[src/rtl/rect_pkg.sv]
// Shared constants and state type for the rectangle command decoder.
package rect_pkg;

  localparam logic [7:0] OP_RECT   = 8'h01;
  localparam logic [7:0] OP_CLEAR  = 8'h02;
  localparam logic [7:0] SYNC_BYTE = 8'hFF;

  localparam logic [1:0] CMD_RECT  = 2'd0;
  localparam logic [1:0] CMD_CLEAR = 2'd1;

  localparam logic [2:0] RECT_FIELDS  = 3'd5;
  localparam logic [2:0] CLEAR_FIELDS = 3'd1;

  typedef enum logic [1:0] {
    StHunt,
    StOpcode,
    StField,
    StComplete
  } dec_state_t;

endpackage

[src/rtl/strobe_sync.sv]
// Synchroniser and falling-edge detector for an asynchronous active-low byte strobe.
module strobe_sync #(
  parameter int unsigned SYNC_STAGES = 2
) (
  input  logic clk,
  input  logic rst,
  input  logic strobe,
  output logic bstb
);

  logic [SYNC_STAGES-1:0] sync_q;
  logic                   prev_q;

  always_ff @(posedge clk or posedge rst) begin
    if (rst) begin
      sync_q <= '0;
      prev_q <= 1'b0;
      bstb   <= 1'b0;
    end else begin
      sync_q <= {sync_q[SYNC_STAGES-2:0], strobe};
      prev_q <= sync_q[SYNC_STAGES-1];
      bstb   <= prev_q & ~sync_q[SYNC_STAGES-1];
    end
  end

endmodule

[src/rtl/rect_cmd_decoder.sv]
// Frames 0xFF-delimited byte commands into clamped, ordered rectangle/clear commands
// and presents them on a valid/ready output register.
module rect_cmd_decoder
  import rect_pkg::*;
#(
  parameter int unsigned X_W         = 9,
  parameter int unsigned Y_W         = 8,
  parameter int unsigned COLOR_W     = 6,
  parameter int unsigned X_SHIFT     = 1,
  parameter int unsigned X_MAX       = 319,
  parameter int unsigned Y_MAX       = 239,
  parameter int unsigned SYNC_STAGES = 2
) (
  input  logic               CLOCK_50,
  input  logic               reset,
  input  logic [7:0]         data,
  input  logic               dR,
  output logic               cmd_valid,
  input  logic               cmd_ready,
  output logic [1:0]         cmd_op,
  output logic [X_W-1:0]     x1,
  output logic [X_W-1:0]     x2,
  output logic [Y_W-1:0]     y1,
  output logic [Y_W-1:0]     y2,
  output logic [COLOR_W-1:0] color,
  output logic               overflow,
  output logic [7:0]         err_count
);

  localparam logic [X_W:0]   XMaxWide = (X_W+1)'(X_MAX);
  localparam logic [Y_W-1:0] YMax     = Y_W'(Y_MAX);

  logic               bstb;
  dec_state_t         state_q, state_d;
  logic [2:0]         idx_q, idx_d;
  logic [2:0]         cnt_q, cnt_d;
  logic [1:0]         kind_q, kind_d;
  logic [7:0]         fld_q [4];
  logic [COLOR_W-1:0] col_q;
  logic               err_inc, fld_we, col_we, load, drop;

  strobe_sync #(
    .SYNC_STAGES(SYNC_STAGES)
  ) u_strobe_sync (
    .clk   (CLOCK_50),
    .rst   (reset),
    .strobe(dR),
    .bstb  (bstb)
  );

  // Scaling is done one bit wider so the shifted byte cannot wrap before the clamp.
  function automatic logic [X_W-1:0] scale_x(input logic [7:0] b);
    logic [X_W:0] xs;
    xs = (X_W+1)'(b) << X_SHIFT;
    return (xs > XMaxWide) ? XMaxWide[X_W-1:0] : xs[X_W-1:0];
  endfunction

  function automatic logic [Y_W-1:0] scale_y(input logic [7:0] b);
    logic [Y_W-1:0] ys;
    ys = Y_W'(b);
    return (ys > YMax) ? YMax : ys;
  endfunction

  always_comb begin
    state_d = state_q;
    idx_d   = idx_q;
    cnt_d   = cnt_q;
    kind_d  = kind_q;
    err_inc = 1'b0;
    fld_we  = 1'b0;
    col_we  = 1'b0;
    if (bstb && data == SYNC_BYTE) begin
      state_d = StOpcode;
      idx_d   = 3'd0;
      err_inc = (state_q == StField);
    end else begin
      unique case (state_q)
        StHunt: ;
        StOpcode: begin
          if (bstb) begin
            if (data == OP_RECT) begin
              state_d = StField;
              cnt_d   = RECT_FIELDS;
              kind_d  = CMD_RECT;
            end else if (data == OP_CLEAR) begin
              state_d = StField;
              cnt_d   = CLEAR_FIELDS;
              kind_d  = CMD_CLEAR;
            end else begin
              state_d = StHunt;
              err_inc = 1'b1;
            end
          end
        end
        StField: begin
          if (bstb) begin
            // The last field of every opcode is the colour.
            if (idx_q == cnt_q - 3'd1) begin
              col_we  = 1'b1;
              state_d = StComplete;
            end else begin
              fld_we = 1'b1;
              idx_d  = idx_q + 3'd1;
            end
          end
        end
        StComplete: begin
          state_d = StOpcode;
          idx_d   = 3'd0;
        end
        default: state_d = StHunt;
      endcase
    end
  end

  always_ff @(posedge CLOCK_50 or posedge reset) begin
    if (reset) begin
      state_q <= StHunt;
      idx_q   <= 3'd0;
      cnt_q   <= 3'd0;
      kind_q  <= CMD_RECT;
      col_q   <= '0;
      for (int i = 0; i < 4; i++) fld_q[i] <= 8'd0;
    end else begin
      state_q <= state_d;
      idx_q   <= idx_d;
      cnt_q   <= cnt_d;
      kind_q  <= kind_d;
      if (fld_we) fld_q[idx_q[1:0]] <= data;
      if (col_we) col_q <= data[COLOR_W-1:0];
    end
  end

  logic [X_W-1:0] xa, xb, nx1, nx2;
  logic [Y_W-1:0] ya, yb, ny1, ny2;

  assign xa = scale_x(fld_q[0]);
  assign xb = scale_x(fld_q[1]);
  assign ya = scale_y(fld_q[2]);
  assign yb = scale_y(fld_q[3]);

  always_comb begin
    nx1 = (xa < xb) ? xa : xb;
    nx2 = (xa < xb) ? xb : xa;
    ny1 = (ya < yb) ? ya : yb;
    ny2 = (ya < yb) ? yb : ya;
    if (kind_q == CMD_CLEAR) begin
      nx1 = '0;
      nx2 = XMaxWide[X_W-1:0];
      ny1 = '0;
      ny2 = YMax;
    end
  end

  // A held command may be replaced in the same cycle the consumer takes it.
  assign load = (state_q == StComplete) && (!cmd_valid || cmd_ready);
  assign drop = (state_q == StComplete) && !load;

  always_ff @(posedge CLOCK_50 or posedge reset) begin
    if (reset) begin
      cmd_valid <= 1'b0;
      cmd_op    <= 2'd0;
      x1        <= '0;
      x2        <= '0;
      y1        <= '0;
      y2        <= '0;
      color     <= '0;
      overflow  <= 1'b0;
      err_count <= 8'd0;
    end else begin
      if (load) begin
        cmd_valid <= 1'b1;
        cmd_op    <= kind_q;
        x1        <= nx1;
        x2        <= nx2;
        y1        <= ny1;
        y2        <= ny2;
        color     <= col_q;
      end else if (cmd_valid && cmd_ready) begin
        cmd_valid <= 1'b0;
      end
      if (drop) overflow <= 1'b1;
      if (err_inc && err_count != 8'hFF) err_count <= err_count + 8'd1;
    end
  end

endmodule

[config.mk]
export PLATFORM = asap7
export DESIGN_NAME = rect_cmd_decoder
export DESIGN_NICKNAME = d
export VERILOG_FILES = /design/src/rtl/rect_pkg.sv /design/src/rtl/strobe_sync.sv /design/src/rtl/rect_cmd_decoder.sv
export SDC_FILE = /design/constraint.sdc
export NUM_CORES = 1
export LEC_CHECK = 0
export BUFFER_PORTS_ARGS = -buffer_cell BUFx4_ASAP7_75t_R
export CAP_MARGIN = 20
export CORE_UTILIZATION = 65
export CORNER = BC
export CTS_BUF_LIST = BUFx4_ASAP7_75t_R BUFx8_ASAP7_75t_R BUFx16f_ASAP7_75t_R
export DETAILED_ROUTE_END_ITERATION = 10
export HOLD_SLACK_MARGIN = 8.0
export PLACE_DENSITY_LB_ADDON = 0.3
export SETUP_SLACK_MARGIN = 2.0
export SLEW_MARGIN = 25
export SYNTH_ARGS = -nofsm -noshare
export SYNTH_HDL_FRONTEND = slang
export SYNTH_SLANG_ARGS = --single-unit
[constraint.sdc]
# times in ps, capacitances in fF
create_clock -name CLOCK_50 -period 598 [get_ports CLOCK_50]
set_input_delay 59.8 -clock CLOCK_50 [delete_from_list [all_inputs] [get_ports CLOCK_50]]
set_output_delay 59.8 -clock CLOCK_50 [all_outputs]
set_load 5 [all_outputs]
Word level (Yosys, flattened, before mapping)
Cells that the tools add are included.
W data, S select, Z words.
{"block": "word_totals", "ff_bits": 104, "in_bits": 12, "out_inout_bits": 52}
{"block": "op_classes", "eq_ne": 13, "n_bitwise": 4, "add_sub_neg": 3, "muxes": 45, "order_cmp": 8, "n_reduce_logical": 16}
{"op": "$mux W8", "count": 7}
{"op": "$mux W9", "count": 6}
{"op": "$bwmux W32", "count": 1}
{"op": "$gt A9 B9 Y1 const B", "count": 2}
{"op": "$demux W8 S2", "count": 1}
{"op": "$gt A8 B8 Y1 const B", "count": 2}
{"op": "$mux W2", "count": 8}
{"op": "$mux W1", "count": 15}
{"op": "$mux W3", "count": 5}
{"op": "$lt A9 B9 Y1", "count": 1}
{"op": "$ne A3 B2 Y1 const B", "count": 3}
{"op": "$add A8 B1 Y8 const B", "count": 1}
{"op": "$eq A8 B1 Y1 const B", "count": 1}
{"op": "$eq A8 B2 Y1 const B", "count": 1}
{"op": "$eq A8 B8 Y1 const B", "count": 1}
{"op": "$lt A8 B8 Y1", "count": 1}
{"op": "$ne A8 B8 Y1 const B", "count": 1}
{"op": "$reduce_and A4 Y1", "count": 2}
{"op": "$logic_and A1 B1 Y1", "count": 6}
{"op": "$pmux W2 S3", "count": 1}
{"op": "$pmux W3 S2", "count": 1}
{"op": "$eq A2 B1 Y1 const B", "count": 2}
{"op": "$eq A2 B2 Y1 const B", "count": 2}
{"op": "$reduce_bool A2 Y1", "count": 2}
{"op": "14 further kinds", "count": 16}

Depth between registers and ports, before layout
Gate-level depths: netlist of the first run.
{"block": "logic_depth", "ltp_word": 7, "ltp_mapped": 9, "mapped_depth_nobuf": 6}

Modules after synthesis
A second synthesis of the first run with hierarchy kept.
{"block": "unflattened", "cells_unflattened": 565, "area_unflattened_um2": 82.012}
{"mod": "rect_cmd_decoder", "area_each_um2": 80.088, "cells_per_inst": 555, "seq_area_each_um2": 36.771, "n_inst": 1}
{"mod": "strobe_sync", "area_each_um2": 1.925, "cells_per_inst": 10, "seq_area_each_um2": 1.516, "n_inst": 1}

Least setup slack after synthesis of the first run
OpenSTA, ideal clock, no wires.
{"block": "synth_timing", "path_kind": "input -> register", "from": "input data[0]", "to": "register fld_q[0] in the netlist's numbering", "t_required_ps": 583.4, "setup_slack_ps": 352.7, "t_arrival_ps": 230.6, "path_stages": 9, "cell_sequence": "BUFx6f AND3x2 AND4x2 OR4x2 OR4x1 BUFx6f BUFx12f NAND2x1 OA21x2"}
{"block": "synth_between", "elab_chain_cells": 3, "word_cells_on_any_way": 4, "classes_between": "eq/ne (1); mux (2); reduce/logical (1)"}
{"element": "start, declared", "line": "rect_cmd_decoder.sv:16", "source": "input logic [7:0] data,"}
{"element": "$eq A8 B8 Y1", "line": "rect_cmd_decoder.sv:72", "source": "if (bstb && data == SYNC_BYTE) begin"}
{"element": "$logic_and A1 B1 Y1", "line": "rect_cmd_decoder.sv:72"}
{"element": "$mux W1", "line": "rect_cmd_decoder.sv:72"}
{"element": "end signal, assigned by index", "line": "rect_cmd_decoder.sv:129", "source": "if (fld_we) fld_q[idx_q[1:0]] <= data;"}
{"element": "end, declared", "line": "rect_cmd_decoder.sv:38", "source": "logic [7:0] fld_q [4];"}
Several ways; a longest one is shown, not always the timed one.
A chain may end at the register's enable or synchronous reset.

Final worst setup path of the first run
{"block": "layout_timing", "from": "register state_q[1]", "to": "register y2[0]"}
{"block": "layout_between", "elab_chain_cells": 2}
{"element": "start, declared", "line": "rect_cmd_decoder.sv:34", "source": "dec_state_t state_q, state_d;"}
{"element": "start signal, assigned", "line": "rect_cmd_decoder.sv:118", "source": "state_q <= StHunt;"}
{"element": "start signal, assigned", "line": "rect_cmd_decoder.sv:125", "source": "state_q <= state_d;"}
{"element": "$eq A2 B2 Y1", "line": "rect_cmd_decoder.sv:156", "source": "assign load = (state_q == StComplete) && (!cmd_valid || cmd_ready);"}
{"element": "$logic_and A1 B1 Y1", "line": "rect_cmd_decoder.sv:156"}
{"element": "end signal, assigned", "line": "rect_cmd_decoder.sv:177", "source": "y2 <= ny2;"}
{"element": "end, declared", "line": "rect_cmd_decoder.sv:24", "source": "output logic [Y_W-1:0] y2,"}
Every way passes these cells.

==> impl_metrics.tcl, run 1 <==
set metrics [dict create \
    grt_max_degree 55 \
    r2r_setup_slack_ps 297 \
    area_delta_synth_final_pct 12.5 \
    cts_made_buffers 9 \
    wire_per_inst_um 1.83 \
    start_util_pct 66.0 \
    drt_iter0_markers 202 \
    viasPerCell 7.15 \
    insertedDiodeCount 0 \
    arrival_ps 347 \
    maxSlewHeadroom_pct 38.3 \
    worstSetupStartpointType "flip-flop" \
    r2r-end "y2[0]" \
    synth_cell_types 45 \
    ys.flop_type "DFFASRHQNx1" \
    setup_viol 0 \
    status "finished, final reports clean" \
    htreeDepth 3 \
    clk_path_buf_depth 2 \
    grt_pass1_wl_um 2480 \
    root_buffer "BUFx4" \
    cp_top_family "simple AND/OR/NAND/NOR gates" \
    hold_class "in2reg" \
    worstSetupPathType "reg2reg" \
    cp_cell_sequence "NOR2x1 -> AND3x1 -> AND3x1 -> INVx1 -> AO211x2 -> OA211x2" \
    cp_max_fo 39 \
    synth_top_area_cell "DFFASRHQNx1" \
    io_buffers 62 \
    grt_usage_pct 10.4 \
    place.gp.congestion 0.556 \
    ys_warn_count 1 \
    drc 0 \
    fin_skew_ps 3.46 \
    fin_crit_sh_pct 50.3 \
    cp.required_ps 645 \
    ctsResizeCount 0 \
    drt-total-wl_um 1490 \
    path_buf_inv 1 \
    slowest_delay_ps 103 \
    timing.hold.ws_ps 22.9 \
    dieArea_um2 182 \
    timing.rr.start "state_q[1]" \
    cp_common_cell "AND3x1" \
    p_int_mw 0.315 \
    cp-endpoint "y2[0]" \
    cp-startpoint "state_q[1]" \
    rr_worst_depth 6 \
    tightest_slew_ps 197 \
    dieWidth_um 13.5 \
    netlist_instances 589 \
    yosysSeqAreaShare_pct 44.7 \
    seq_power_share_pct 45.4 \
    drv_slew 0 \
    syn_area_per_cell_um2 0.145 \
    layout-drive-gt1-share_pct 32.3 \
    dpl.hpwl_um 1100 \
    p_comb_share_pct 24.8 \
    leakagePower_nw 51.7 \
    synth_area_leaders "DFFASRHQNx1, OA21x2, NAND2x1" \
    first_global_vias 5258 \
    synthArstFlopShare_pct 100 \
    vias 5804 \
    drv_cap 0 \
    path_depth 6 \
    switching_power_mw 0.182 \
    hold_viol 0 \
    rows 42 \
    ys_ff_latch 101 \
    die_h_um 13.5 \
    ioPinCount 64 \
    grt-ovfl-total 0 \
    clkPwrFrac_pct 29.8 \
    ir_drop_v 0.00238 \
    p_sw_share_pct 36.7 \
    cellPowerDensity_mw_per_mm2 5170 \
    synth_top_area_share_pct 44.7 \
    final_nets 735 \
    fin_setup_tns_ps 0 \
    clk_latency_ps 50 \
    clk_pin_slew_ps 22 \
    endpoint_kind "flip-flop" \
    rsz0062_at_grt "false" \
    tritoncts "built" \
    clkSinkCount 101 \
    fmaxAchievable_mhz 3320 \
    crit_slowest_cell "AND3x1" \
    period_needed_ps 301 \
    first_pass_iters 4 \
    finalPower_mw 0.498 \
    core_um2 130 \
    netlist_area_um2 85.7 \
    final_antenna_net_count 0 \
]
[timing repair]
| action | CTS | global route |
|---|---|---|
| hold endpoints to repair | 0 | 1 |
| hold buffers | 0 | 1 |
| setup buffers | 0 | 0 |
[cells in the mapped netlist, drive strengths merged (2+ instances only)]
| cell type | number |
|---|---|
| OA211 | 21 |
| AOI221 | 6 |
| OAI21 | 11 |
| AO21 | 25 |
| OR3 | 14 |
| XNOR2 | 7 |
| INV | 85 |
| AOI22 | 3 |
| AO221 | 15 |
| MAJ | 2 |
| AND3 | 19 |
| AO22 | 4 |
| NOR3 | 3 |
| AO32 | 5 |
| XOR2 | 3 |
| AND2 | 21 |
| AO211 | 7 |
| AND4 | 9 |
| OR2 | 7 |
| OR4 | 13 |
| NOR2 | 14 |
| OA21 | 67 |
| DFFASRHQN | 101 |
| OA31 | 2 |
| AOI21 | 9 |
| NAND2 | 71 |
| BUF | 41 |
[how the worst min path moves through the flow]
stage	from	to	slack, ps	cells past startpoint
after global placement	u_strobe_sync.sync_q[0]	u_strobe_sync.sync_q[1]	32	1
after CTS	dR	u_strobe_sync.sync_q[0]	10	1
final	dR	u_strobe_sync.sync_q[0]	23	2
after detailed placement	u_strobe_sync.sync_q[0]	u_strobe_sync.sync_q[1]	32	1
after global routing	dR	u_strobe_sync.sync_q[0]	19	2
after floorplan	u_strobe_sync.sync_q[0]	u_strobe_sync.sync_q[1]	31	1
[per-layer routing]
layer | GRT usage, % | up-vias | wire length, um
M3 | 20.9 | 365 | 755
M1 | - | 2159 | -
M7 | 0 | - | 0
M4 | 2.14 | 46 | 135
M5 | 3.42 | 0 | 42
M2 | 24.8 | 3234 | 555
M6 | 0 | 0 | 0
[through the flow]
stage | util, % | area (um^2) | worst slack (ps) | cells
after CTS | 74.1 | 96.3 | 301 | 811
after detailed placement | 72.6 | 94.3 | 304 | 795
after global placement | 72.6 | 94.3 | 309 | 795
after floorplan | - | 90.0 | 353 | 689
final | 74.2 | 96.3 | 297 | 812
after global routing | 74.2 | 96.3 | 287 | 812
[logic make-up (layout without fill, tap and decap cells)]
family          count (synthesis)  count (layout)  share of synthesized area, %
buf+inv                       126             165                          9.75
flops                         101             101                          44.7
simple gates                  172             172                          18.5
compound gates                176             176                          24.7
xor+xnor                       10              10                          1.87
other cells                     2             102                         0.102
fa+ha+maj                       2               2                         0.306
[state kept, by name, indices dropped and copies added (netlist names), 2 cells and up]
register / cells
cnt_q: 2
col_q: 6
color: 6
err_count: 8
fld_q: 32
idx_q: 3
state_q: 2
u_strobe_sync.sync_q: 2
x1: 9
x2: 9
y1: 8
y2: 8
[worst reg2reg max path: cells and delay by family (launching register included)]
kind,cells,stage delay [ps]
flops,1,63
compound gates,2,41
buf+inv,1,7
simple gates,3,186
[placed cells by master, fill, tap and decap left out, types with 3 or more instances in the layout]
cell type    instances
INVx5                3
AO32x1               5
AND2x2              20
AO21x1              23
OR3x1               12
NOR3x1               3
AO211x2              7
AO22x1               3
AOI221x1             6
OA211x2             21
DFFASRHQNx1        101
BUFx4               71
OAI21x1             11
TIEHIx1            101
AOI22x1              3
AOI21x1              9
AND3x1              18
NOR2x1              14
XOR2x2               3
OR4x1               12
AND4x1               8
AO221x1              9
AO221x2              6
OA21x2              67
XNOR2x2              7
INVx1               83
OR2x2                7
NAND2x1             70
[final cells by class]
type / instances / area, um^2
Multi-Input combinational cell: 360 / 38.9
Clock inverter: 5 / 0.700
Clock buffer: 11 / 1.27
Inverter: 85 / 3.75
Fill cell: 651 / 33.5
Sequential cell: 101 / 38.3
Timing Repair Buffer: 64 / 6.49
Tie cell: 102 / 4.46
Tap cell: 84 / 2.45
[power by group through the flow]
stage                     logic [mW]  registers (mW)  clock network [mW]
final                          0.123           0.226               0.148
after detailed placement       0.122           0.232                   0
after global placement         0.121           0.231                   0
after global routing           0.129           0.228               0.157
after CTS                      0.123           0.226               0.150
after floorplan                0.109           0.225                   0
Note: power is estimated with default switching activity, not from simulation.
==> inputs of run 2 (changes only) <==
Settings changed: CORE_UTILIZATION 65 to 60.
Clock period 598 ps to 310 ps, I/O delays scaled along.
==> run 2 against run 1 <==
First-iteration DRC count is 16% lower. Combinational power is 99% higher. Clock skew is 0.39 ps higher. Via count is 2.1% higher. Worst hold slack worse by 9.7 ps. Critical path type unchanged. Register-to-register slack worse by 250 ps.
==> impl_metrics.tcl, run 2 (synthesis gave the netlist of run 1 again) <==
set metrics [dict create \
    clk_path_buf_depth 2 \
    leakagePower_nw 53.0 \
    drv_slew 0 \
    timing.final.ws_setup_ps 42.5 \
    fin_skew_ps 3.85 \
    endpoint_kind "flip-flop" \
    rr_worst_depth 6 \
    area_delta_synth_final_pct 14.1 \
    hold_viol 0 \
    cellPowerDensity_mw_per_mm2 9610 \
    arrival_ps 304 \
    slowest_delay_ps 72 \
    worstSetupPathType "reg2reg" \
    first_global_vias 5313 \
    viasPerCell 7.09 \
    grt_max_degree 72 \
    grt_usage_pct 10.1 \
    post-cts-setup-buffers 0 \
    root_buffer "BUFx4" \
    clk_latency_ps 50 \
    most-common-layout-cells "DFFASRHQNx1, TIEHIx1, INVx1" \
    hold_class "in2async" \
    start_util_pct 62.1 \
    status "finished, final reports clean" \
    wire_per_inst_um 1.85 \
    rsz0062_at_grt "false" \
    period_needed_ps 268 \
    regMostFlops "fld_q" \
    final_nets 757 \
    dieWidth_um 13.9 \
    timing.hold.ws_ps 13.1 \
    grt-ovfl-total 0 \
    largest_reg_flops 32 \
    insertedDiodeCount 0 \
    clkSinkCount 101 \
    reg_top3 "fld_q x32, x1 x9, x2 x9" \
    dpl.hpwl_um 1150 \
    final_antenna_net_count 0 \
    utilization_pct 70.9 \
    cp_cell_sequence "INVx1 -> AND4x2 -> OR4x2 -> OR4x1 -> NAND2x1 -> OA21x2" \
    drv_cap 0 \
    ioPinCount 64 \
    place.gp.congestion 0.565 \
    first_pass_iters 4 \
    crit_slowest_cell "OR4x1" \
    final_area_um2 97.7 \
    drt_iter0_markers 170 \
    clk_pin_slew_ps 23 \
    maxSlewHeadroom_pct 62.1 \
    rows 43 \
    cp_top_family "simple AND/OR/NAND/NOR gates" \
    fmaxAchievable_mhz 3740 \
    tritoncts "built" \
    io_buffers 62 \
    drc 0 \
    path_depth 6 \
    ir_drop_v 0.00529 \
    grt_pass1_wl_um 2570 \
    dieArea_um2 195 \
    htreeDepth 3 \
    die_h_um 13.9 \
    cp_max_fo 17 \
    cp.required_ps 346 \
    cts_made_buffers 9 \
    fin_crit_sh_pct 86.3 \
    pre_cts_slack_ps 47.6 \
    fin_cells 835 \
    path_buf_inv 1 \
    core_um2 138 \
    fin_setup_tns_ps 0 \
    finalPower_mw 0.940 \
    vias 5923 \
    tightest_slew_ps 121 \
    place_area_um2 95.3 \
    dp.cells 807 \
    worstSetupStartpointType "flip-flop" \
    drt-total-wl_um 1540 \
    setup_viol 0 \
    layout-drive-gt1-share_pct 34.2 \
]
run 2: changes by cell type in the layout (fill, tap and decap cells not counted), sizes merged:
cell / previous run / this run
INV: 89 / 90
BUF: 75 / 96
CKINVDC: 1 / 0
run 2: final cells by class:
class / count / area [um^2]
inverters: 85 / 3.75
tie cells: 102 / 4.46
flip-flops and latches: 101 / 38.3
multi-input cells: 360 / 38.9
repair buffers: 86 / 8.30
clock buffers: 10 / 1.09
fillers: 725 / 40.2
clock inverters: 5 / 0.423
well taps: 86 / 2.51
run 2: per-layer routing:
metal	up-vias	GRT usage (%)	share of wire, %	routed length, um
M7	-	0	0	0
M6	0	0	0	0
M5	0	3.51	3.1	48
M4	44	2.00	11	167
M3	417	20.0	50	765
M2	3260	24.1	36	560
M1	2202	-	-	-
run 2: final timing paths:
check                                           to                     from  slack (ps)
hold / removal                               x2[8]                    reset          13
min in group CLOCK_50                     cnt_q[2]                  data[0]          14
setup / recovery                         fld_q[19]       u_strobe_sync.bstb          42
max in group asynchronous                    y2[2]                    reset         213
hold reg to reg            u_strobe_sync.sync_q[1]  u_strobe_sync.sync_q[0]          33
setup reg to reg                         fld_q[19]       u_strobe_sync.bstb          42
run 2: power breakdown:
| part | total [mW] | leakage [nW] | internal (mW) | switching [mW] |
|---|---|---|---|---|
| clock network | 0.260 | 1.15 | 0.0944 | 0.166 |
| registers | 0.434 | 11.5 | 0.392 | 0.0415 |
| logic | 0.245 | 40.4 | 0.108 | 0.138 |
| total | 0.940 | 53.0 | 0.595 | 0.345 |
run 2: worst register-to-register path, stage by stage, from the launching register on:
cell         delay (ps)
DFFASRHQNx1          58
INVx1                17
AND4x2               22
OR4x2                41
OR4x1                73
NAND2x1              24
OA21x2               18
run 2: what timing repair did:
action / in CTS / in global routing
endpoints found under the hold margin: 70 / 0
hold buffers: 13 / 0
resized for setup: 0 / 0
==> inputs of run 3 (changes only) <==
Settings changed: CORE_UTILIZATION 60 to 52.
==> run 3 against run 2 <==
Worst hold slack got worse by 1.2 ps. Utilization shrank 11 points. Clock power hardly changed. Non-clock buffer count is 2 lower. Largest cell class unchanged.
==> impl_metrics.tcl, run 3 (synthesis gave the netlist of run 1 again) <==
set metrics [dict create \
    fin_skew_ps 3.76 \
    cts_made_buffers 9 \
    layout-drive-gt1-share_pct 34.1 \
    cp-startpoint "fld_q[22]" \
    dieWidth_um 14.8 \
    clk_pin_slew_ps 21 \
    die_h_um 14.8 \
    cp_max_fo 16 \
    maxSlewHeadroom_pct 58.9 \
    reg_top3 "fld_q x32, x1 x9, x2 x9" \
    dr_wl_m3_um 780 \
    regMostFlops "fld_q" \
    p_sw_share_pct 36.8 \
    m2_length_um 614 \
    cp_top_family "compound AO/OA/AOI/OAI gates" \
    drt_iter0_markers 146 \
    drt-total-wl_um 1570 \
    pre_cts_slack_ps 47.7 \
    status "finished, final reports clean" \
    final_nets 755 \
    drv_slew 0 \
    wire_per_inst_um 1.87 \
    core_um2 162 \
    drv_cap 0 \
    slowest_delay_ps 56 \
    grt-ovfl-total 0 \
    grt_usage_pct 8.83 \
    p_comb_share_pct 26.1 \
    ioPinCount 64 \
    leakagePower_nw 52.9 \
    htreeDepth 3 \
    fin_setup_tns_ps 0 \
    area_delta_synth_final_pct 14.3 \
    clk_latency_ps 50 \
    r2r_setup_slack_ps 41 \
    fill_cells 847 \
    rows 47 \
    finalPower_mw 0.942 \
    r2r-end "x1[3]" \
    largest_reg_flops 32 \
    rr_worst_depth 6 \
    hold_class "in2async" \
    tightest_slew_ps 132 \
    hold_viol 0 \
    regArea_um2 38.3 \
    path_buf_inv 0 \
    final_antenna_net_count 0 \
    first_global_vias 5306 \
    most-common-layout-cells "DFFASRHQNx1, TIEHIx1, INVx1" \
    vias 5759 \
    grt_pass1_wl_um 2590 \
    worstSetupStartpointType "flip-flop" \
    setup_viol 0 \
    wl_m4_um 140 \
    period_needed_ps 269 \
    arrival_ps 305 \
    switching_power_mw 0.347 \
    endpoint_kind "flip-flop" \
    viasPerCell 6.84 \
    root_buffer "BUFx4" \
    cellPowerDensity_mw_per_mm2 9620 \
    io_buffers 62 \
    grt_max_degree 73 \
    place.gp.congestion 0.552 \
    ir_drop_v 0.00273 \
    cp_cell_sequence "AO21x2 -> AND2x2 -> AO32x1 -> AO22x2 -> NOR2x1 -> AO221x1" \
    start_util_pct 52.7 \
    clk_path_buf_depth 2 \
    clkPwrFrac_pct 27.7 \
    timing.hold.ws_ps 12.0 \
    crit_slowest_cell "DFFASRHQNx1" \
    dpl.hpwl_um 1170 \
    post-cts-setup-buffers 0 \
    insertedDiodeCount 0 \
    multi_input_area_um2 38.9 \
    clkSinkCount 101 \
    fmaxAchievable_mhz 3710 \
    tritoncts "built" \
    cp-endpoint "x1[3]" \
    seq_power_share_pct 46.1 \
    p_int_mw 0.595 \
    drc 0 \
    rsz0062_at_grt "false" \
    timing.rr.start "fld_q[22]" \
    first_pass_iters 3 \
    dieArea_um2 220 \
    worstSetupPathType "reg2reg" \
    cp.required_ps 346 \
    path_depth 6 \
    timing.final.ws_setup_ps 40.8 \
    fin_crit_sh_pct 86.8 \
]
run 3: cell type report:
cell class | count | share of cell area (%)
multi-input combinational | 360 | 39.8
tap | 94 | 2.80
sequential | 101 | 39.1
tie | 102 | 4.56
timing repair buffer | 84 | 8.36
clock buffer | 10 | 1.12
inverter | 85 | 3.83
clock inverter | 6 | 0.462
run 3: metal layers:
metal / up-vias / track usage (%) / share of wire [%]
M1: 2199 / - / -
M7: - / 0 / 0
M5: 0 / 2.70 / 2.5
M6: 0 / 0 / 0
M3: 329 / 17.3 / 50
M2: 3190 / 21.3 / 39
M4: 41 / 1.96 / 8.9
run 3: worst register-to-register path, delay by kind of cell (launching register included):
kind,cells,stage delay [ps]
flops,1,56
compound gates,4,129
simple gates,2,71
run 3: per-stage QoR:
step                std cells  cell area (um^2)  utilization [%]
global route              842              97.9             60.3
detailed placement        813              95.4             58.7
finish                    842              97.9             60.3
CTS                       842              97.9             60.3
floorplan                 689              90.0                -
global placement          813              95.4             58.7
run 3: worst min path at each step:
stage	endpoint	depth (start not counted)	slack, ps	from
2_1_floorplan	u_strobe_sync.sync_q[0]	0	21	dR
3_3_place_gp	u_strobe_sync.sync_q[1]	1	32	u_strobe_sync.sync_q[0]
6_report	x2[8]	3	12	reset
5_1_grt	x2[8]	3	11	reset
3_5_place_dp	u_strobe_sync.sync_q[1]	1	32	u_strobe_sync.sync_q[0]
4_1_cts	cnt_q[2]	4	11	data[0]
run 3: what timing repair did:
action                    CTS  global route
gates resized for setup     0             0
hold endpoints to repair   72             0
hold buffers               13             0
run 3: power groups by stage:
stage	sequential [mW]	clock, mW	combinational [mW]
finish	0.434	0.261	0.246
CTS	0.434	0.266	0.246
floorplan	0.435	0	0.210
detailed placement	0.445	0	0.242
global placement	0.444	0	0.238
global route	0.437	0.279	0.257
